The PDK used here is IHP SG13G2 with a modified .lib file: the timing, capacitance and power values were changed, while the .lef, .gds and wire RC files are unchanged. All results below are for the modified .lib, and differ from what the original PDK gives.

[src/rtl/cpu_ctrl_pkg.sv]
// Shared opcodes, state encoding and default widths for the CPU run/load sequencer.
package cpu_ctrl_pkg;

    localparam int ADDR_W_DEF = 8;
    localparam int DATA_W_DEF = 8;
    localparam int CNT_W_DEF  = 16;

    localparam logic [2:0] OP_NOP      = 3'd0;
    localparam logic [2:0] OP_SET_ADDR = 3'd1;
    localparam logic [2:0] OP_WRITE    = 3'd2;
    localparam logic [2:0] OP_RUN      = 3'd3;
    localparam logic [2:0] OP_STEP     = 3'd4;
    localparam logic [2:0] OP_HALT     = 3'd5;
    localparam logic [2:0] OP_CLR      = 3'd6;
    localparam logic [2:0] OP_RSVD     = 3'd7;

    typedef enum logic [1:0] {
        ST_IDLE = 2'd0,
        ST_RUN  = 2'd1,
        ST_STEP = 2'd2
    } state_e;

endpackage

[src/rtl/cpu_run_ctrl_if.sv]
// Command, CPU-control and program-memory write signals of the run/load sequencer.
interface cpu_run_ctrl_if
    import cpu_ctrl_pkg::*;
#(
    parameter int ADDR_W = ADDR_W_DEF,
    parameter int DATA_W = DATA_W_DEF,
    parameter int CNT_W  = CNT_W_DEF
) ();

    logic              cmd_valid;
    logic              cmd_ready;
    logic [2:0]        cmd_op;
    logic [DATA_W-1:0] cmd_data;
    logic [ADDR_W-1:0] cpu_pc;
    logic              cpu_en;
    logic              cpu_clr;
    logic              mem_we;
    logic [ADDR_W-1:0] mem_waddr;
    logic [DATA_W-1:0] mem_wdata;
    logic              busy;
    logic              cmd_err;
    logic [CNT_W-1:0]  instr_cnt;
    logic              bp_hit;

    modport master (
        output cmd_valid, cmd_op, cmd_data, cpu_pc,
        input  cmd_ready, cpu_en, cpu_clr, mem_we, mem_waddr, mem_wdata,
               busy, cmd_err, instr_cnt, bp_hit
    );

    modport slave (
        input  cmd_valid, cmd_op, cmd_data, cpu_pc,
        output cmd_ready, cpu_en, cpu_clr, mem_we, mem_waddr, mem_wdata,
               busy, cmd_err, instr_cnt, bp_hit
    );

endinterface

[src/rtl/cpu_step_counter.sv]
// Down-counter for single/multi-step: load n, decrement while stepping, flag the last step.
module cpu_step_counter #(
    parameter int W = 8
) (
    input  logic         clk,
    input  logic         rst_n,
    input  logic         i_load,
    input  logic [W-1:0] i_load_val,
    input  logic         i_dec,
    input  logic         i_clr,
    output logic         o_last
);

    logic [W-1:0] r_cnt;

    always_ff @(posedge clk or negedge rst_n) begin
        if (!rst_n) begin
            r_cnt <= '0;
        end else if (i_clr) begin
            r_cnt <= '0;
        end else if (i_load) begin
            r_cnt <= i_load_val;
        end else if (i_dec && (r_cnt != '0)) begin
            r_cnt <= r_cnt - W'(1);
        end
    end

    assign o_last = (r_cnt == W'(1));

endmodule

[src/rtl/cpu_run_ctrl.sv]
// Run/load sequencer for the 8-bit accumulator CPU; breakpoint option: CPU_RUN_CTRL_BREAKPOINT_EN.
// state   | meaning
// ST_IDLE | CPU stalled, program memory writable
// ST_RUN  | free-running until HALT, CLR_CPU or breakpoint
// ST_STEP | CPU enabled for the loaded step count, then back to idle
module cpu_run_ctrl
    import cpu_ctrl_pkg::*;
#(
    parameter int ADDR_W = ADDR_W_DEF,
    parameter int DATA_W = DATA_W_DEF,
    parameter int CNT_W  = CNT_W_DEF
) (
    input logic           clk,
    input logic           rst_n,
    cpu_run_ctrl_if.slave bus
);

    state_e r_state, w_state_nxt;

    logic              w_acc, w_busy, w_cpu_en, w_bp_match, w_step_last;
    logic              w_run_ok, w_step_ok, w_write_ok, w_set_addr, w_reject, w_halt, w_clr;
    logic [ADDR_W-1:0] r_ptr, r_mem_waddr;
    logic [DATA_W-1:0] r_mem_wdata;
    logic              r_mem_we, r_cmd_err, r_cpu_clr;
    logic [CNT_W-1:0]  r_instr_cnt;

    assign bus.cmd_ready = 1'b1;
    assign w_acc  = bus.cmd_valid & bus.cmd_ready;
    assign w_busy = (r_state != ST_IDLE);

    assign w_set_addr = w_acc && (bus.cmd_op == OP_SET_ADDR);
    assign w_write_ok = w_acc && (bus.cmd_op == OP_WRITE) && !w_busy;
    assign w_run_ok   = w_acc && (bus.cmd_op == OP_RUN) && !w_busy;
    assign w_step_ok  = w_acc && (bus.cmd_op == OP_STEP) && !w_busy && (bus.cmd_data != '0);
    assign w_halt     = w_acc && (bus.cmd_op == OP_HALT);
    assign w_clr      = w_acc && (bus.cmd_op == OP_CLR);
    assign w_reject   = w_acc && w_busy &&
                        ((bus.cmd_op == OP_WRITE) || (bus.cmd_op == OP_RUN) || (bus.cmd_op == OP_STEP));

`ifdef CPU_RUN_CTRL_BREAKPOINT_EN
    logic [ADDR_W-1:0] r_bp_addr;
    logic              r_bp_hit;

    always_ff @(posedge clk or negedge rst_n) begin
        if (!rst_n) begin
            r_bp_addr <= '0;
            r_bp_hit  <= 1'b0;
        end else begin
            if (w_run_ok) begin
                r_bp_addr <= bus.cmd_data;
            end
            if (w_clr || w_run_ok) begin
                r_bp_hit <= 1'b0;
            end else if (w_bp_match) begin
                r_bp_hit <= 1'b1;
            end
        end
    end

    // The matching instruction must not retire, so the compare gates cpu_en in the same cycle.
    assign w_bp_match = (r_state == ST_RUN) && (bus.cpu_pc == r_bp_addr);
    assign bus.bp_hit = r_bp_hit;
`else
    logic w_unused_pc;
    assign w_unused_pc = ^bus.cpu_pc;
    assign w_bp_match  = 1'b0;
    assign bus.bp_hit  = 1'b0;
`endif

    cpu_step_counter #(.W(DATA_W)) u_step_cnt (
        .clk        (clk),
        .rst_n      (rst_n),
        .i_load     (w_step_ok),
        .i_load_val (bus.cmd_data),
        .i_dec      (r_state == ST_STEP),
        .i_clr      (w_clr | w_halt),
        .o_last     (w_step_last)
    );

    always_ff @(posedge clk or negedge rst_n) begin
        if (!rst_n) begin
            r_state <= ST_IDLE;
        end else begin
            r_state <= w_state_nxt;
        end
    end

    always_comb begin
        w_state_nxt = r_state;
        w_cpu_en    = 1'b0;
        case (r_state)
            ST_IDLE: begin
                if (w_run_ok) begin
                    w_state_nxt = ST_RUN;
                end else if (w_step_ok) begin
                    w_state_nxt = ST_STEP;
                end
            end
            ST_RUN: begin
                w_cpu_en = !w_bp_match;
                if (w_bp_match || w_halt) begin
                    w_state_nxt = ST_IDLE;
                end
            end
            ST_STEP: begin
                w_cpu_en = 1'b1;
                if (w_step_last || w_halt) begin
                    w_state_nxt = ST_IDLE;
                end
            end
            default: w_state_nxt = ST_IDLE;
        endcase
        if (w_clr) begin
            w_state_nxt = ST_IDLE;
        end
    end

    always_ff @(posedge clk or negedge rst_n) begin
        if (!rst_n) begin
            r_ptr       <= '0;
            r_mem_we    <= 1'b0;
            r_mem_waddr <= '0;
            r_mem_wdata <= '0;
            r_cmd_err   <= 1'b0;
            r_cpu_clr   <= 1'b0;
            r_instr_cnt <= '0;
        end else begin
            r_mem_we  <= w_write_ok;
            r_cmd_err <= w_reject;
            r_cpu_clr <= w_clr;
            if (w_write_ok) begin
                r_mem_waddr <= r_ptr;
                r_mem_wdata <= bus.cmd_data;
                r_ptr       <= r_ptr + ADDR_W'(1);
            end else if (w_set_addr) begin
                r_ptr <= bus.cmd_data;
            end
            if (w_clr) begin
                r_instr_cnt <= '0;
            end else if (w_cpu_en && (r_instr_cnt != {CNT_W{1'b1}})) begin
                r_instr_cnt <= r_instr_cnt + CNT_W'(1);
            end
        end
    end

    assign bus.cpu_en    = w_cpu_en;
    assign bus.cpu_clr   = r_cpu_clr;
    assign bus.mem_we    = r_mem_we;
    assign bus.mem_waddr = r_mem_waddr;
    assign bus.mem_wdata = r_mem_wdata;
    assign bus.busy      = w_busy;
    assign bus.cmd_err   = r_cmd_err;
    assign bus.instr_cnt = r_instr_cnt;

endmodule
[src/flat_wrapper.sv]
// flat-port wrapper written by rule: the top's interface ports become plain ports
module cpu_run_ctrl_flat import cpu_ctrl_pkg::*;
#(
    parameter int ADDR_W = ADDR_W_DEF,
    parameter int DATA_W = DATA_W_DEF,
    parameter int CNT_W  = CNT_W_DEF
)
  (clk, rst_n, bus_cmd_valid, bus_cmd_op, bus_cmd_data, bus_cpu_pc, bus_cmd_ready, bus_cpu_en, bus_cpu_clr, bus_mem_we, bus_mem_waddr, bus_mem_wdata, bus_busy, bus_cmd_err, bus_instr_cnt, bus_bp_hit);
  cpu_run_ctrl_if #(.ADDR_W(ADDR_W), .DATA_W(DATA_W), .CNT_W(CNT_W)) bus_i ();
  input logic clk;
  input logic rst_n;
  input wire logic [$bits(bus_i.cmd_valid)-1:0] bus_cmd_valid;
  input wire logic [$bits(bus_i.cmd_op)-1:0] bus_cmd_op;
  input wire logic [$bits(bus_i.cmd_data)-1:0] bus_cmd_data;
  input wire logic [$bits(bus_i.cpu_pc)-1:0] bus_cpu_pc;
  output wire logic [$bits(bus_i.cmd_ready)-1:0] bus_cmd_ready;
  output wire logic [$bits(bus_i.cpu_en)-1:0] bus_cpu_en;
  output wire logic [$bits(bus_i.cpu_clr)-1:0] bus_cpu_clr;
  output wire logic [$bits(bus_i.mem_we)-1:0] bus_mem_we;
  output wire logic [$bits(bus_i.mem_waddr)-1:0] bus_mem_waddr;
  output wire logic [$bits(bus_i.mem_wdata)-1:0] bus_mem_wdata;
  output wire logic [$bits(bus_i.busy)-1:0] bus_busy;
  output wire logic [$bits(bus_i.cmd_err)-1:0] bus_cmd_err;
  output wire logic [$bits(bus_i.instr_cnt)-1:0] bus_instr_cnt;
  output wire logic [$bits(bus_i.bp_hit)-1:0] bus_bp_hit;
  assign bus_i.cmd_valid = bus_cmd_valid;
  assign bus_i.cmd_op = bus_cmd_op;
  assign bus_i.cmd_data = bus_cmd_data;
  assign bus_i.cpu_pc = bus_cpu_pc;
  assign bus_cmd_ready = bus_i.cmd_ready;
  assign bus_cpu_en = bus_i.cpu_en;
  assign bus_cpu_clr = bus_i.cpu_clr;
  assign bus_mem_we = bus_i.mem_we;
  assign bus_mem_waddr = bus_i.mem_waddr;
  assign bus_mem_wdata = bus_i.mem_wdata;
  assign bus_busy = bus_i.busy;
  assign bus_cmd_err = bus_i.cmd_err;
  assign bus_instr_cnt = bus_i.instr_cnt;
  assign bus_bp_hit = bus_i.bp_hit;
  cpu_run_ctrl #(.ADDR_W(ADDR_W), .DATA_W(DATA_W), .CNT_W(CNT_W)) u_core (.clk(clk), .rst_n(rst_n), .bus(bus_i));
endmodule
[config.mk]
export PLATFORM = ihp-sg13g2
export DESIGN_NAME = cpu_run_ctrl_flat
export DESIGN_NICKNAME = d
export VERILOG_FILES = /design/src/rtl/cpu_ctrl_pkg.sv /design/src/rtl/cpu_run_ctrl_if.sv /design/src/rtl/cpu_step_counter.sv /design/src/rtl/cpu_run_ctrl.sv /design/src/flat_wrapper.sv
export SDC_FILE = /design/constraint.sdc
export NUM_CORES = 1
export LEC_CHECK = 0
export ABC_AREA = 1
export BUFFER_PORTS_ARGS = -buffer_cell sg13g2_buf_2
export CELL_PAD_IN_SITES_DETAIL_PLACEMENT = 0
export CELL_PAD_IN_SITES_GLOBAL_PLACEMENT = 2
export CORE_MARGIN = 20
export CORE_UTILIZATION = 34
export CTS_CLUSTER_SIZE = 5
export DETAILED_ROUTE_END_ITERATION = 7
export GPL_TIMING_DRIVEN = 0
export LIB_FILES = /design/modified/sg13g2_stdcell_typ_1p20V_25C.lib
export PLACE_DENSITY_LB_ADDON = 0.3
export RECOVER_POWER = 100
export SLEW_MARGIN = 0
export SYNTH_ARGS = -nofsm -noshare
export SYNTH_HDL_FRONTEND = slang
export SYNTH_SLANG_ARGS = --single-unit
[constraint.sdc]
create_clock -name clk -period 1.8 [get_ports clk]
set_input_delay 0.36 -clock clk [delete_from_list [all_inputs] [get_ports clk]]
set_output_delay 0.36 -clock clk [all_outputs]
set_load 0.02 [all_outputs]
[ihp-sg13g2_excerpts/config.mk]
# From ihp-sg13g2/config.mk (excerpt)
# The design's config.mk overrides what is set with ?=.
export DONT_USE_CELLS += \
sg13g2_lgcp_1 \
sg13g2_sighold \
sg13g2_slgcp_1 \
sg13g2_dfrbp_2
export IO_PLACER_V ?= Metal2
export IO_PLACER_H ?= Metal3
export MIN_ROUTING_LAYER    ?= Metal2
export MAX_ROUTING_LAYER    ?= Metal5
[ihp-sg13g2_excerpts/tech.lef]
# From ihp-sg13g2/lef/sg13g2_tech.lef (excerpt)
LAYER Metal2
  TYPE ROUTING ;
  DIRECTION VERTICAL ;
  PITCH 0.48 ;
  WIDTH 0.20 ;
END Metal2
LAYER Metal3
  TYPE ROUTING ;
  DIRECTION HORIZONTAL ;
  PITCH 0.42 ;
  WIDTH 0.20 ;
END Metal3
LAYER Metal4
  TYPE ROUTING ;
  DIRECTION VERTICAL ;
  PITCH 0.48 ;
  WIDTH 0.20 ;
END Metal4
LAYER Metal5
  TYPE ROUTING ;
  DIRECTION HORIZONTAL ;
  PITCH 0.42 ;
  WIDTH 0.20 ;
END Metal5
# From ihp-sg13g2/lef/sg13g2_stdcell.lef (excerpt)
SITE CoreSite
  CLASS CORE ;
  SIZE 0.48 BY 3.78 ;
END CoreSite
[ihp-sg13g2_excerpts/setRC.tcl]
# From ihp-sg13g2/setRC.tcl (excerpt)
# Resistance in kohm and capacitance in pF, per um of wire. Final timing uses extracted values instead.
set_layer_rc -layer Metal2 -resistance 2.53519E-03 -capacitance 1.69121E-04
set_layer_rc -layer Metal3 -resistance 1.54329E-03 -capacitance 1.82832E-04
set_layer_rc -layer Metal4 -resistance 6.31424E-04 -capacitance 1.66454E-04
set_layer_rc -layer Metal5 -resistance 6.84051E-04 -capacitance 8.57431E-05
set_wire_rc -signal -resistance 2.07259E-03 -capacitance 1.73072E-04
set_wire_rc -clock -resistance 2.48603E-03 -capacitance 1.44812E-04
[ihp-sg13g2_excerpts/modified/cells.lib]
/* modified .lib (not the original values) */
/* Excerpt of the modified library that the flow read. Cells: for some kinds of gate, the type with
   the most total area after synthesis (run 1). Some cells of the worst setup path after synthesis
   (run 1) are included. Some of that path's arcs have their delay table, with only the index points
   near the path's slews and loads. The other tables are samples, cut to their first index points.
   Other cells, attributes and tables are omitted. */
/* /design/modified/sg13g2_stdcell_typ_1p20V_25C.lib (modified) */
library (sg13g2_stdcell_typ_1p20V_25C) {
  delay_model : table_lookup;
  capacitive_load_unit (1,pf);
  leakage_power_unit : "1pW";
  time_unit : "1ns";
  voltage_unit : "1V";
  nom_voltage : 1.2;
  power_lut_template (POWER_7x7ds1) {
    variable_1 : input_transition_time;
    variable_2 : total_output_net_capacitance;
  }
  lu_table_template (TIMING_DELAY_7x7ds1) {
    variable_1 : input_net_transition;
    variable_2 : total_output_net_capacitance;
  }
  power_lut_template (passive_POWER_7x1ds1) {
    variable_1 : input_transition_time;
  }
  cell (sg13g2_a21oi_1) {
    area : 9.072;
    cell_leakage_power : 295.351;
    pin (Y) {
      direction : "output";
      function : "!((A1*A2)+B1)";
      max_capacitance : 0.3;
      timing () {
        related_pin : "A1";
        timing_sense : negative_unate;
        timing_type : combinational;
        cell_rise (TIMING_DELAY_7x7ds1) {
          index_1 ("0.0186, 0.0966");
          index_2 ("0.001, 0.0234, 0.039");
          values ( \
            "0.0455029, 0.173342, 0.260674", \
            "0.0704684, 0.204827, 0.29257" \
          );
        }
      }
    }
    pin (A1) {
      direction : "input";
      capacitance : 0.00265225;
    }
    pin (A2) {
      direction : "input";
      capacitance : 0.00268355;
    }
    pin (B1) {
      direction : "input";
      capacitance : 0.0025329;
    }
  }
  cell (sg13g2_and2_1) {
    area : 9.072;
    cell_leakage_power : 293.109;
    pin (X) {
      direction : "output";
      function : "(A*B)";
      max_capacitance : 0.3;
      timing () {
        related_pin : "A";
        timing_sense : positive_unate;
        timing_type : combinational;
        cell_rise (TIMING_DELAY_7x7ds1) {
          index_1 ("0.0186, 0.0966, 0.174");
          index_2 ("0.001, 0.0234");
          values ( \
            "0.0576788, 0.117521", \
            "0.0856839, 0.146373", \
            "0.104062, 0.16547" \
          );
        }
      }
    }
    pin (A) {
      direction : "input";
      capacitance : 0.00249171;
    }
    pin (B) {
      direction : "input";
      capacitance : 0.0024854;
    }
  }
  cell (sg13g2_buf_1) {
    area : 7.2576;
    cell_leakage_power : 231.666;
    pin (X) {
      direction : "output";
      function : "A";
      max_capacitance : 0.3;
    }
    pin (A) {
      direction : "input";
      capacitance : 0.00187861;
    }
  }
  cell (sg13g2_buf_4) {
    area : 14.5152;
    pin (X) {
      direction : "output";
      function : "A";
      max_capacitance : 1.2;
      timing () {
        related_pin : "A";
        timing_sense : positive_unate;
        timing_type : combinational;
        cell_fall (TIMING_DELAY_7x7ds1) {
          index_1 ("0.0186, 0.0966, 0.174");
          index_2 ("0.001, 0.0936");
          values ( \
            "0.0661913, 0.134245", \
            "0.105836, 0.174958", \
            "0.131997, 0.20333" \
          );
        }
      }
    }
    pin (A) {
      direction : "input";
      capacitance : 0.00307278;
    }
  }
  cell (sg13g2_dfrbpq_1) {
    area : 48.9888;
    cell_leakage_power : 1235.45;
    pin (Q) {
      direction : "output";
      function : "IQ";
      max_capacitance : 0.3;
      timing () {
        related_pin : "CLK";
        timing_sense : non_unate;
        timing_type : rising_edge;
        cell_rise (TIMING_DELAY_7x7ds1) {
          index_1 ("0.0186, 0.0966");
          index_2 ("0.0234, 0.039, 0.0648");
          values ( \
            "0.292454, 0.349631, 0.444499", \
            "0.342807, 0.400137, 0.494533" \
          );
        }
      }
    }
    pin (CLK) {
      direction : "input";
      capacitance : 0.00232653;
      internal_power () {
        rise_power (passive_POWER_7x1ds1) {
          index_1 ("0.0186, 0.0966, 0.174");
          values ( \
            "0.00773276, 0.00746235, 0.00748083" \
          );
        }
      }
    }
    pin (D) {
      direction : "input";
      capacitance : 0.00119248;
    }
    pin (RESET_B) {
      direction : "input";
      capacitance : 0.00427279;
    }
    ff (IQ,IQN) {
      clear : "RESET_B'";
      clocked_on : "CLK";
      next_state : "D";
    }
  }
  cell (sg13g2_inv_1) {
    area : 5.4432;
    cell_leakage_power : 169.479;
    pin (Y) {
      direction : "output";
      function : "!(A)";
      max_capacitance : 0.3;
      internal_power () {
        related_pin : "A";
        rise_power (POWER_7x7ds1) {
          index_1 ("0.0186, 0.0966, 0.174");
          index_2 ("0.001, 0.0234, 0.039");
          values ( \
            "0.0013058, 0.00167918, 0.00167404", \
            "0.00130541, 0.00147133, 0.00153726", \
            "0.0014632, 0.00142343, 0.00146326" \
          );
        }
      }
    }
    pin (A) {
      direction : "input";
      capacitance : 0.0026954;
    }
  }
  cell (sg13g2_inv_2) {
    area : 7.2576;
    pin (Y) {
      direction : "output";
      function : "!(A)";
      max_capacitance : 0.6;
      timing () {
        related_pin : "A";
        timing_sense : negative_unate;
        timing_type : combinational;
        cell_fall (TIMING_DELAY_7x7ds1) {
          index_1 ("0.0966, 0.174");
          index_2 ("0.001, 0.0468, 0.078");
          values ( \
            "0.0448257, 0.153596, 0.203102", \
            "0.0562805, 0.198059, 0.256252" \
          );
        }
      }
    }
    pin (A) {
      direction : "input";
      capacitance : 0.00533439;
    }
  }
  cell (sg13g2_nand2_1) {
    area : 7.2576;
    cell_leakage_power : 194.177;
    pin (Y) {
      direction : "output";
      function : "!(A*B)";
      max_capacitance : 0.3;
    }
    pin (A) {
      direction : "input";
      capacitance : 0.00219331;
    }
    pin (B) {
      direction : "input";
      capacitance : 0.00226337;
    }
  }
  cell (sg13g2_nand2_2) {
    area : 10.8864;
    pin (Y) {
      direction : "output";
      function : "!(A*B)";
      max_capacitance : 0.6;
      timing () {
        related_pin : "B";
        timing_sense : negative_unate;
        timing_type : combinational;
        cell_fall (TIMING_DELAY_7x7ds1) {
          index_1 ("0.174, 0.3294");
          index_2 ("0.001, 0.0468, 0.078");
          values ( \
            "0.102553, 0.292469, 0.394336", \
            "0.126785, 0.367576, 0.481671" \
          );
        }
      }
    }
    pin (A) {
      direction : "input";
      capacitance : 0.00424963;
    }
    pin (B) {
      direction : "input";
      capacitance : 0.00434198;
    }
  }
  cell (sg13g2_nor2_1) {
    area : 7.2576;
    cell_leakage_power : 106.971;
    pin (Y) {
      direction : "output";
      function : "!(A+B)";
      max_capacitance : 0.3;
      internal_power () {
        related_pin : "B";
        rise_power (POWER_7x7ds1) {
          index_1 ("0.0186, 0.0966, 0.174");
          index_2 ("0.001, 0.0234");
          values ( \
            "0.00120234, 0.00142722", \
            "0.00115744, 0.00129088", \
            "0.00124038, 0.00127898" \
          );
        }
      }
    }
    pin (A) {
      direction : "input";
      capacitance : 0.00212848;
    }
    pin (B) {
      direction : "input";
      capacitance : 0.00204334;
    }
  }
  cell (sg13g2_nor3_2) {
    area : 16.3296;
    pin (Y) {
      direction : "output";
      function : "!(A+B+C)";
      max_capacitance : 0.6;
      timing () {
        related_pin : "C";
        timing_sense : negative_unate;
        timing_type : combinational;
        cell_rise (TIMING_DELAY_7x7ds1) {
          index_1 ("0.0186, 0.0966, 0.174");
          index_2 ("0.001, 0.0468, 0.078");
          values ( \
            "0.0393532, 0.215497, 0.332145", \
            "0.0590983, 0.240413, 0.357671", \
            "0.0712224, 0.266431, 0.38364" \
          );
        }
      }
    }
    pin (A) {
      direction : "input";
      capacitance : 0.00403178;
    }
    pin (B) {
      direction : "input";
      capacitance : 0.00402626;
    }
    pin (C) {
      direction : "input";
      capacitance : 0.00390029;
    }
  }
  cell (sg13g2_o21ai_1) {
    area : 9.072;
    cell_leakage_power : 230.485;
    pin (Y) {
      direction : "output";
      function : "!((A1+A2)*B1)";
      max_capacitance : 0.3;
      timing () {
        related_pin : "A1";
        timing_sense : negative_unate;
        timing_type : combinational;
        cell_rise (TIMING_DELAY_7x7ds1) {
          index_1 ("0.0186, 0.0966, 0.174");
          index_2 ("0.001, 0.0234, 0.039");
          values ( \
            "0.0655047, 0.219154, 0.324364", \
            "0.0934413, 0.250911, 0.356399", \
            "0.111606, 0.27809, 0.383963" \
          );
        }
      }
    }
    pin (A1) {
      direction : "input";
      capacitance : 0.00360756;
    }
    pin (A2) {
      direction : "input";
      capacitance : 0.00357444;
    }
    pin (B1) {
      direction : "input";
      capacitance : 0.0034343;
    }
  }
  cell (sg13g2_tiehi) {
    area : 7.2576;
    cell_leakage_power : 81.2925;
    pin (L_HI) {
      direction : "output";
      function : "1";
    }
  }
  cell (sg13g2_xnor2_1) {
    area : 14.5152;
    cell_leakage_power : 257.092;
    pin (Y) {
      direction : "output";
      function : "!(A^B)";
      max_capacitance : 0.3;
      timing () {
        related_pin : "A";
        timing_sense : non_unate;
        timing_type : combinational;
        cell_rise (TIMING_DELAY_7x7ds1) {
          index_1 ("0.0186, 0.0966");
          index_2 ("0.001, 0.0234, 0.039");
          values ( \
            "0.0718029, 0.246068, 0.364778", \
            "0.108158, 0.28853, 0.40772" \
          );
        }
      }
    }
    pin (A) {
      direction : "input";
      capacitance : 0.00545314;
    }
    pin (B) {
      direction : "input";
      capacitance : 0.00493566;
    }
  }
}
# results with the modified .lib
The excerpt's cells in the synthesized netlist (run 1) --
Instances and area:
- dfrbpq_1 | number 53, area 2596.4 sq um
- nor2_1 | number 96, area 696.7 sq um
- inv_1 | number 71, area 386.5 sq um
- a21oi_1 | number 36, area 326.6 sq um
- o21ai_1 | number 12, area 108.9 sq um
- buf_1 | number 11, area 79.8 sq um
- nand2_1 | number 11, area 79.8 sq um
- nor3_2 | number 3, area 49.0 sq um
- inv_2 | number 6, area 43.5 sq um
- xnor2_1 | number 3, area 43.5 sq um
- nand2_2 | number 3, area 32.7 sq um
- buf_4 | number 1, area 14.5 sq um
- and2_1 | number 1, area 9.1 sq um
- tiehi | number 1, area 7.3 sq um
- types not in the excerpt (12) | number 70, area 738.3 sq um
- total | number 378, area 5212.6 sq um

Worst setup path after synthesis (run 1), arc by arc --
Ideal clock, no wire load.
Start of the path: path type register to register, launch clock arrival 0.0000 ns
Arc by arc:
- dfrbpq_1 | pins CLK->Q, edges rise->rise, slew at the input 0.0000 ns, fanout 6, load 0.0371 pF, cell delay 0.3305 ns
- nand2_2 | pins B->Y, edges rise->fall, slew at the input 0.2083 ns, fanout 3, load 0.0077 pF, cell delay 0.1374 ns
- nor4_2 | pins D->Y, edges fall->rise, slew at the input 0.0929 ns, fanout 3, load 0.0113 pF, cell delay 0.1259 ns
- inv_2 | pins A->Y, edges rise->fall, slew at the input 0.1369 ns, fanout 2, load 0.0057 pF, cell delay 0.0638 ns
- nor4_2 | pins D->Y, edges fall->rise, slew at the input 0.0446 ns, fanout 2, load 0.0066 pF, cell delay 0.0884 ns
- nand2_2 | pins A->Y, edges rise->fall, slew at the input 0.1015 ns, fanout 5, load 0.0148 pF, cell delay 0.1251 ns
- nor4_2 | pins D->Y, edges fall->rise, slew at the input 0.1005 ns, fanout 3, load 0.0085 pF, cell delay 0.1134 ns
- nand2_2 | pins A->Y, edges rise->fall, slew at the input 0.1190 ns, fanout 3, load 0.0084 pF, cell delay 0.1055 ns
- nor4_2 | pins D->Y, edges fall->rise, slew at the input 0.0786 ns, fanout 10, load 0.0229 pF, cell delay 0.1819 ns
- nor2b_2 | pins A->Y, edges rise->fall, slew at the input 0.2143 ns, fanout 5, load 0.0141 pF, cell delay 0.0735 ns
- buf_4 | pins A->X, edges fall->fall, slew at the input 0.0535 ns, fanout 10, load 0.0278 pF, cell delay 0.1038 ns
- nor3_2 | pins C->Y, edges fall->rise, slew at the input 0.0391 ns, fanout 1, load 0.0021 pF, cell delay 0.0488 ns
- nor2_1 | pins B->Y, edges rise->fall, slew at the input 0.0492 ns, fanout 1, load 0.0052 pF, cell delay 0.0356 ns
- inv_2 | pins A->Y, edges fall->rise, slew at the input 0.0256 ns, fanout 1, load 0.0012 pF, cell delay 0.0257 ns
At the end point: data arrival time 1.5591 ns, required time 1.6494 ns, path slack 0.0902 ns

# results with the modified .lib
==> results of run 1 <==
## cells by family (layout without fill, tap and decap cells)
group           after synthesis  in the layout  share of synthesized area [%]
simple gates                175            175                           28.7
buf+inv                      89            221                           10.1
compound gates               56             56                           10.3
flops                        53             53                           49.8
xor+xnor                      3              3                          0.835
other cells                   2              2                          0.278
## placed cells by master (no fill, tap or decap), drive strengths merged
cell type,count
a21oi,36
inv,80
xnor2,3
nand4,4
nand3,1
nand3b,1
nor2,99
dfrbpq,53
tielo,1
o21ai,12
a22oi,4
a221oi,4
nor3,41
and2,1
nor2b,9
buf,141
tiehi,1
nor4,5
nand2,14
## worst register-to-register path: stages (launching register included)
cell and delay [ps]:
dfrbpq_2 280, inv_4 50, nor4_2 120, buf_2 130
inv_4 40, nor4_2 110, nand2_2 110, nor4_2 120
nand2_2 110, nor4_2 130, buf_8 120, nor2b_2 60
buf_8 110, nor3_2 70, nor2_2 40, inv_2 30
## routing by layer
metal,wire (um),vias up,part of all wire (%)
Metal4,222,0,1.8
Metal2,6400,1275,52
Metal5,0,-,0
Metal1,-,1500,-
Metal3,5620,48,46
## cell usage after synthesis (2+ instances only)
master and n:
a21oi_1 36, a221oi_1 4, a22oi_1 4, buf_1 11, dfrbpq_1 53, inv_1 71, inv_2 6, nand2_1 11
nand2_2 3, nand4_1 4, nor2_1 96, nor2_2 3, nor2b_1 7, nor2b_2 2, nor3_1 38, nor3_2 3
nor4_2 4, o21ai_1 12, xnor2_1 3
## report_power, final
part / switching (mW) / internal, mW
Combinational: 0.823 / 0.416
Sequential: 0.160 / 1.54
Clock: 0.256 / 0.161
## how the worst max path moves through the flow
stage,startpoint,end,slack [ps],cells after the start
2_1_floorplan,u_core.bus.instr_cnt[0],u_core.bus.instr_cnt[4],90,13
3_3_place_gp,u_core.bus.instr_cnt[0],u_core.bus.instr_cnt[5],-220,13
3_5_place_dp,u_core.bus.instr_cnt[0],u_core.bus.instr_cnt[5],-400,15
4_1_cts,u_core.bus.instr_cnt[1],u_core.bus.instr_cnt[11],8,19
5_1_grt,u_core.bus.instr_cnt[2],u_core.bus.instr_cnt[5],-90,15
6_report,u_core.bus.instr_cnt[3],u_core.bus.instr_cnt[6],40,15
## sequential cells by signal, summed over array words and instances (netlist names)
register                 flops
u_core.r_ptr                 8
u_core.u_step_cnt.r_cnt      8
u_core.bus.mem_we            1
u_core.bus.mem_waddr         8
u_core.bus.instr_cnt        16
u_core.bus.cmd_err           1
u_core.r_state               2
u_core.bus.cpu_clr           1
u_core.bus.mem_wdata         8
## layout make-up
cell class / instances / area [um2] / share of cell area [%]
sequential: 53 / 2610 / 40.5
multi-input combinational: 234 / 2180 / 33.8
timing repair buffer: 121 / 967 / 15.0
inverter: 77 / 450 / 6.98
clock buffer: 9 / 131 / 2.03
buffer: 11 / 79.8 / 1.24
clock inverter: 3 / 16.3 / 0.253
tie: 2 / 14.5 / 0.225
## metrics by stage
step | power (mW) | setup TNS (ps) | hold WS (ps) | worst slack (ps) | instance area, um2
floorplan | 2.41 | 0 | 324 | 90.2 | 5210
global placement | 2.85 | -2670 | 337 | -223 | 5670
detailed placement | 2.89 | -4340 | 339 | -401 | 5810
CTS | 3.39 | 0 | 315 | 8.22 | 6450
global route | 3.66 | -631 | 309 | -85.6 | 6440
finish | 3.36 | 0 | 330 | 40.7 | 6440
## timing repair
item	4_1_cts	5_1_grt
resized for setup	14	36
endpoints found under the setup margin	21	30
pin swaps	6	13
setup buffers	62	10
cloned	0	0
==> results.py, run 1 <==
metrics = {
    "status": {
        "status": "finished, final reports clean",
    },
    "clock_tree": {
        "root_buffer": "buf_4",
        "cts_num_sinks": 53,
        "cts_hold_buf": 0,
        "clk_pin_slew_ps": 60,
        "cts_tree": "done",
        "htreeDepth": 3,
        "cts_buffers": 9,
        "clk_path_buf_depth": 2,
        "clk_latency_ps": 240,
    },
    "setup_path": {
        "r2r_end": "u_core.bus.instr_cnt[6]",
        "critPathKind": "reg -> reg",
        "rr_worst_depth": 15,
        "endpoint_kind": "register",
        "slowest_delay_ps": 280,
        "reg2reg_from": "u_core.bus.instr_cnt[3]",
        "crit_top_cell": "nor4_2",
        "rrSetupSlack_ps": 40,
        "cp_slowest_cell": "dfrbpq_2",
        "cp-start-kind": "register",
        "cp.arrival_ps": 1860,
        "crit_buf_inv": 6,
        "worstPathMaxFanout": 8,
        "path_cells": "inv_4 > nor4_2 > buf_2 > inv_4 > nor4_2 > nand2_2 > nor4_2 > nand2_2 > nor4_2 > buf_8 > nor2b_2 > buf_8 > nor3_2 > nor2_2 > inv_2",
        "cp_top_family": "simple AND/OR/NAND/NOR gates",
        "critPathRequiredTime_ps": 1900,
    },
    "min_path": {
        "worstHoldStart": "bus_cmd_valid",
        "hold_path_end": "u_core.bus.cmd_err",
        "hold_path_depth": 3,
        "hold_class": "in -> reg",
    },
    "routing": {
        "routedWlPerCell_um": 24.0,
        "routed_wl_mm": 12.2,
        "routed_via_density": 5.54,
        "vias": 2823,
        "drtPass1Iterations": 4,
        "drtAntennaViolNets": 0,
        "first_iter_violations": 119,
        "drc_errors": 0,
    },
    "final_layout": {
        "syn2layout_area_growth_pct": 23.6,
        "nets": 531,
        "diodes": 0,
        "n_fill_cell": 977,
        "fin_cells": 510,
        "final_util_pct": 43.2,
        "drive_above_1_share_pct": 17.6,
    },
    "global_routing": {
        "gr-usage-metal3_pct": 10.2,
        "grt_pass1_wl_mm": 19.5,
        "grt_max_degree": 9,
        "metal4_usage_pct": 0.206,
        "top_usage_layer": "Metal2",
        "grt_usage_pct": 6.50,
        "grtUsagemetal2_pct": 16.3,
        "overflow": 0,
        "grt_pass1_vias": 2982,
        "grt_antenna_before_repair": 0,
    },
    "placed_design": {
        "hpwl_mm": 8.82,
        "port_buffers": 50,
        "placedCellCount": 448,
        "gp_congestion": 0.491,
    },
    "synth": {
        "synth.avg_cell_area_um2": 13.8,
        "ys_ff_latch": 53,
        "synth_area_um2": 5210,
        "synthTopCellsByArea": "dfrbpq_1, nor2_1, inv_1, nor3_1, a21oi_1",
        "ys_warn_count": 1,
        "syn-num-nets": 400,
        "yosysTopAreaCellShare_pct": 49.8,
        "yosys.cell_types.count": 26,
        "ys_seq_area_share_pct": 49.8,
        "syn_inst": 378,
        "ys.flop_type": "dfrbpq_1",
        "synth_area_leader_cell": "dfrbpq_1",
    },
    "power": {
        "max-vdd-ir-drop_mv": 4.69,
        "p_per_area_nw_per_um2": 522,
        "leakage_nw": 821,
    },
    "floorplan": {
        "io_pins": 61,
        "taps": 0,
        "start_util_pct": 34.9,
        "dieArea_um2": 26800,
        "dieHeight_um": 164,
        "die_w_um": 164,
        "fp-row-count": 32,
        "coreArea_um2": 14900,
    },
    "flow_run": {
        "cap_violations": 0,
    },
    "sta": {
        "min_period_ps": 1760,
        "finClkSkew_ps": 7.35,
        "rsz0062_at_grt": "true",
        "slew_violations": 0,
        "tightest_slew_ps": 317,
        "setup_viol": 0,
        "fmax_mhz": 568,
        "fin_crit_sh_pct": 97.7,
        "hold_violations": 0,
        "maxSlewHeadroom_pct": 87.4,
        "drv_fanout": 0,
    },
}
Note: power is estimated with default switching activity, not from simulation.
==> run 2, diff against run 1 <==
- CORE_UTILIZATION: 34 -> 35
- SYNTH_HIERARCHICAL: unset -> 1
# results with the modified .lib
==> results.py, run 2 <==
metrics = {
    "synth": {
        "synthMostInstantiatedCell": "nor2_1",
        "syn-num-nets": 416,
        "synth_area_leader_cell": "dfrbpq_1",
        "synth_compound_area_share_pct": 9.86,
        "synth_xor_area_share_pct": 0.266,
        "ys_seq_area_share_pct": 47.5,
        "yosys.cell_types.count": 28,
        "syn_inst": 394,
        "synthTopCellsByArea": "dfrbpq_1, nor2_1, inv_1, a21oi_1, nor3_1",
        "ys.flop_type": "dfrbpq_1",
        "ys_warn_count": 5,
        "synth_area_um2": 5460,
        "ys_ff_latch": 53,
        "synth-simple-area-share_pct": 30.1,
        "synth_comb_area_leader": "simple AND/OR/NAND/NOR gates",
        "yosys-top-cells-count": "nor2_1, inv_1, dfrbpq_1",
        "muxShareOfSynthArea_pct": 0.332,
        "yosysTopAreaCellShare_pct": 47.5,
        "synth.avg_cell_area_um2": 13.9,
    },
    "routing": {
        "wl_metal3_mm": 5.50,
        "vias": 2763,
        "drtAntennaViolNets": 0,
        "routedWlPerCell_um": 23.8,
        "routed_via_density": 5.58,
        "routed_wl_mm": 11.8,
        "route.metal4.wl_um": 259,
        "first_iter_violations": 100,
        "wirelength_metal2_mm": 6.01,
        "drtPass1Iterations": 4,
        "drc_errors": 0,
    },
    "sta": {
        "tightest_slew_ps": 278,
        "rsz0062_at_grt": "true",
        "drv_fanout": 0,
        "min_period_ps": 1720,
        "fmax_mhz": 581,
        "slew_violations": 0,
        "setup_viol": 0,
        "finClkSkew_ps": 7.22,
        "fin_crit_sh_pct": 95.6,
        "fin_tns_setup_ps": 0,
        "hold_violations": 0,
        "maxSlewHeadroom_pct": 88.9,
    },
    "final_layout": {
        "layout_common_cells": "inv_1, nor2_1, buf_1, dfrbpq_1, a21oi_1",
        "layout_commonest_cell": "inv_1",
        "drive_above_1_share_pct": 18.2,
        "final_cell_area_um2": 6370,
        "nets": 516,
        "diodes": 0,
        "syn2layout_area_growth_pct": 16.6,
        "largest_reg_flops": 16,
    },
    "floorplan": {
        "dieHeight_um": 165,
        "taps": 0,
        "dieArea_um2": 27200,
        "fp-row-count": 32,
        "die_w_um": 165,
        "io_pins": 61,
        "start_util_pct": 36.3,
        "coreArea_um2": 15000,
    },
    "power": {
        "p_per_area_nw_per_um2": 518,
        "leakage_nw": 844,
        "max-vdd-ir-drop_mv": 6.65,
    },
    "global_routing": {
        "grt_pass1_vias": 2832,
        "grt_max_degree": 9,
        "grt_usage_pct": 5.97,
        "grt_antenna_before_repair": 0,
        "grt_pass1_wl_mm": 18.0,
        "overflow": 0,
    },
    "setup_path": {
        "critPathKind": "reg -> reg",
        "path_cells": "nand2_2 > nor4_2 > inv_2 > nor4_2 > nand2_2 > nor4_2 > nand2_2 > nor4_2 > nor2b_2 > buf_1 > nor2_2 > nor2_2 > nor2_2",
        "cp_top_family": "simple AND/OR/NAND/NOR gates",
        "cp_slowest_cell": "dfrbpq_2",
        "cp-start-kind": "register",
        "crit_buf_inv": 2,
        "worstPathMaxFanout": 8,
        "critPathRequiredTime_ps": 1900,
        "endpoint_kind": "register",
        "slowest_delay_ps": 260,
        "crit_top_cell": "nor4_2",
        "cp.arrival_ps": 1820,
    },
    "clock_tree": {
        "root_buffer": "buf_4",
        "htreeDepth": 3,
        "cts_buffers": 9,
        "cts_tree": "done",
        "cts_num_sinks": 53,
        "clk_path_buf_depth": 2,
        "clk_latency_ps": 250,
        "cts_hold_buf": 0,
        "clk_pin_slew_ps": 60,
    },
    "placed_design": {
        "dpl_cell_area_um2": 6060,
        "gp_congestion": 0.504,
        "hpwl_mm": 8.92,
        "port_buffers": 50,
    },
    "status": {
        "status": "finished, final reports clean",
    },
    "min_path": {
        "hold_class": "in -> reg",
    },
    "flow_run": {
        "cap_violations": 0,
    },
}
run 2: path summary, 6_finish.rpt:
path | from | end | slack [ps] | cells after the start
worst max-delay path | u_core/bus.instr_cnt[1] | u_core/bus.instr_cnt[8] | 80 | 13
worst min-delay path | bus_cmd_valid | u_core/bus.cmd_err | 320 | 3
worst max register to register | u_core/bus.instr_cnt[1] | u_core/bus.instr_cnt[8] | 80 | 13
worst min register to register | u_core/bus.mem_waddr[6] | u_core/bus.mem_waddr[6] | 350 | 2
max in group asynchronous | rst_n | u_core/bus.mem_waddr[2] | 790 | 4
min in group asynchronous | rst_n | u_core/u_step_cnt/r_cnt[4] | 510 | 2
run 2: kinds of logic after synthesis:
| kind of cell | after synthesis |
|---|---|
| buffers and inverters | 98 |
| AND/OR/NAND/NOR | 183 |
| multiplexers | 1 |
| XOR/XNOR | 1 |
| flip-flops | 53 |
| other | 2 |
| AO/OA/AOI/OAI | 56 |
run 2: cell type report:
class	instances	area (um2)
Tie cell	2	14.5
Buffer	11	125
Clock inverter	3	16.3
Inverter	86	497
Multi-Input combinational cell	241	2250
Sequential cell	53	2610
Clock buffer	9	131
Fill cell	988	8670
Timing Repair Buffer	90	729
run 2: power breakdown:
part / total (mW) / internal, mW / switching [mW]
logic: 1.19 / 0.413 / 0.781
clock network: 0.413 / 0.161 / 0.251
registers: 1.69 / 1.53 / 0.162
total: 3.30 / 2.10 / 1.19
run 2: metal layers:
layer | vias up | part of all wire, % | global-route usage (%)
Metal2 | 1243 | 51 | 14.6
Metal3 | 37 | 47 | 9.82
Metal4 | 0 | 2.2 | 0
Metal5 | - | 0 | 0
Metal1 | 1483 | - | -
run 2: stage by stage:
stage | setup slack, ps | util, % | power (mW) | instances | hold slack [ps]
after global placement | -117 | 39.4 | 2.87 | 444 | 340
after global routing | -95.6 | 42.4 | 3.59 | 495 | 313
final | 79.2 | 42.4 | 3.30 | 495 | 324
after CTS | 2.20 | 42.0 | 3.35 | 487 | 311
after detailed placement | -299 | 40.3 | 2.89 | 463 | 338
after floorplan | 121 | - | 2.43 | 394 | 333
run 2: timing repair:
item	4_1_cts	5_1_grt
setup buffers	12	11
pin swaps	6	8
setup endpoints to repair	22	25
gates resized for setup	8	17
run 2: worst reg2reg max path: cells and delay by family, from the launching register on:
kind,cells,stage delay (ps)
buffers and inverters,2,180
flip-flops,1,260
AND/OR/NAND/NOR,11,1140
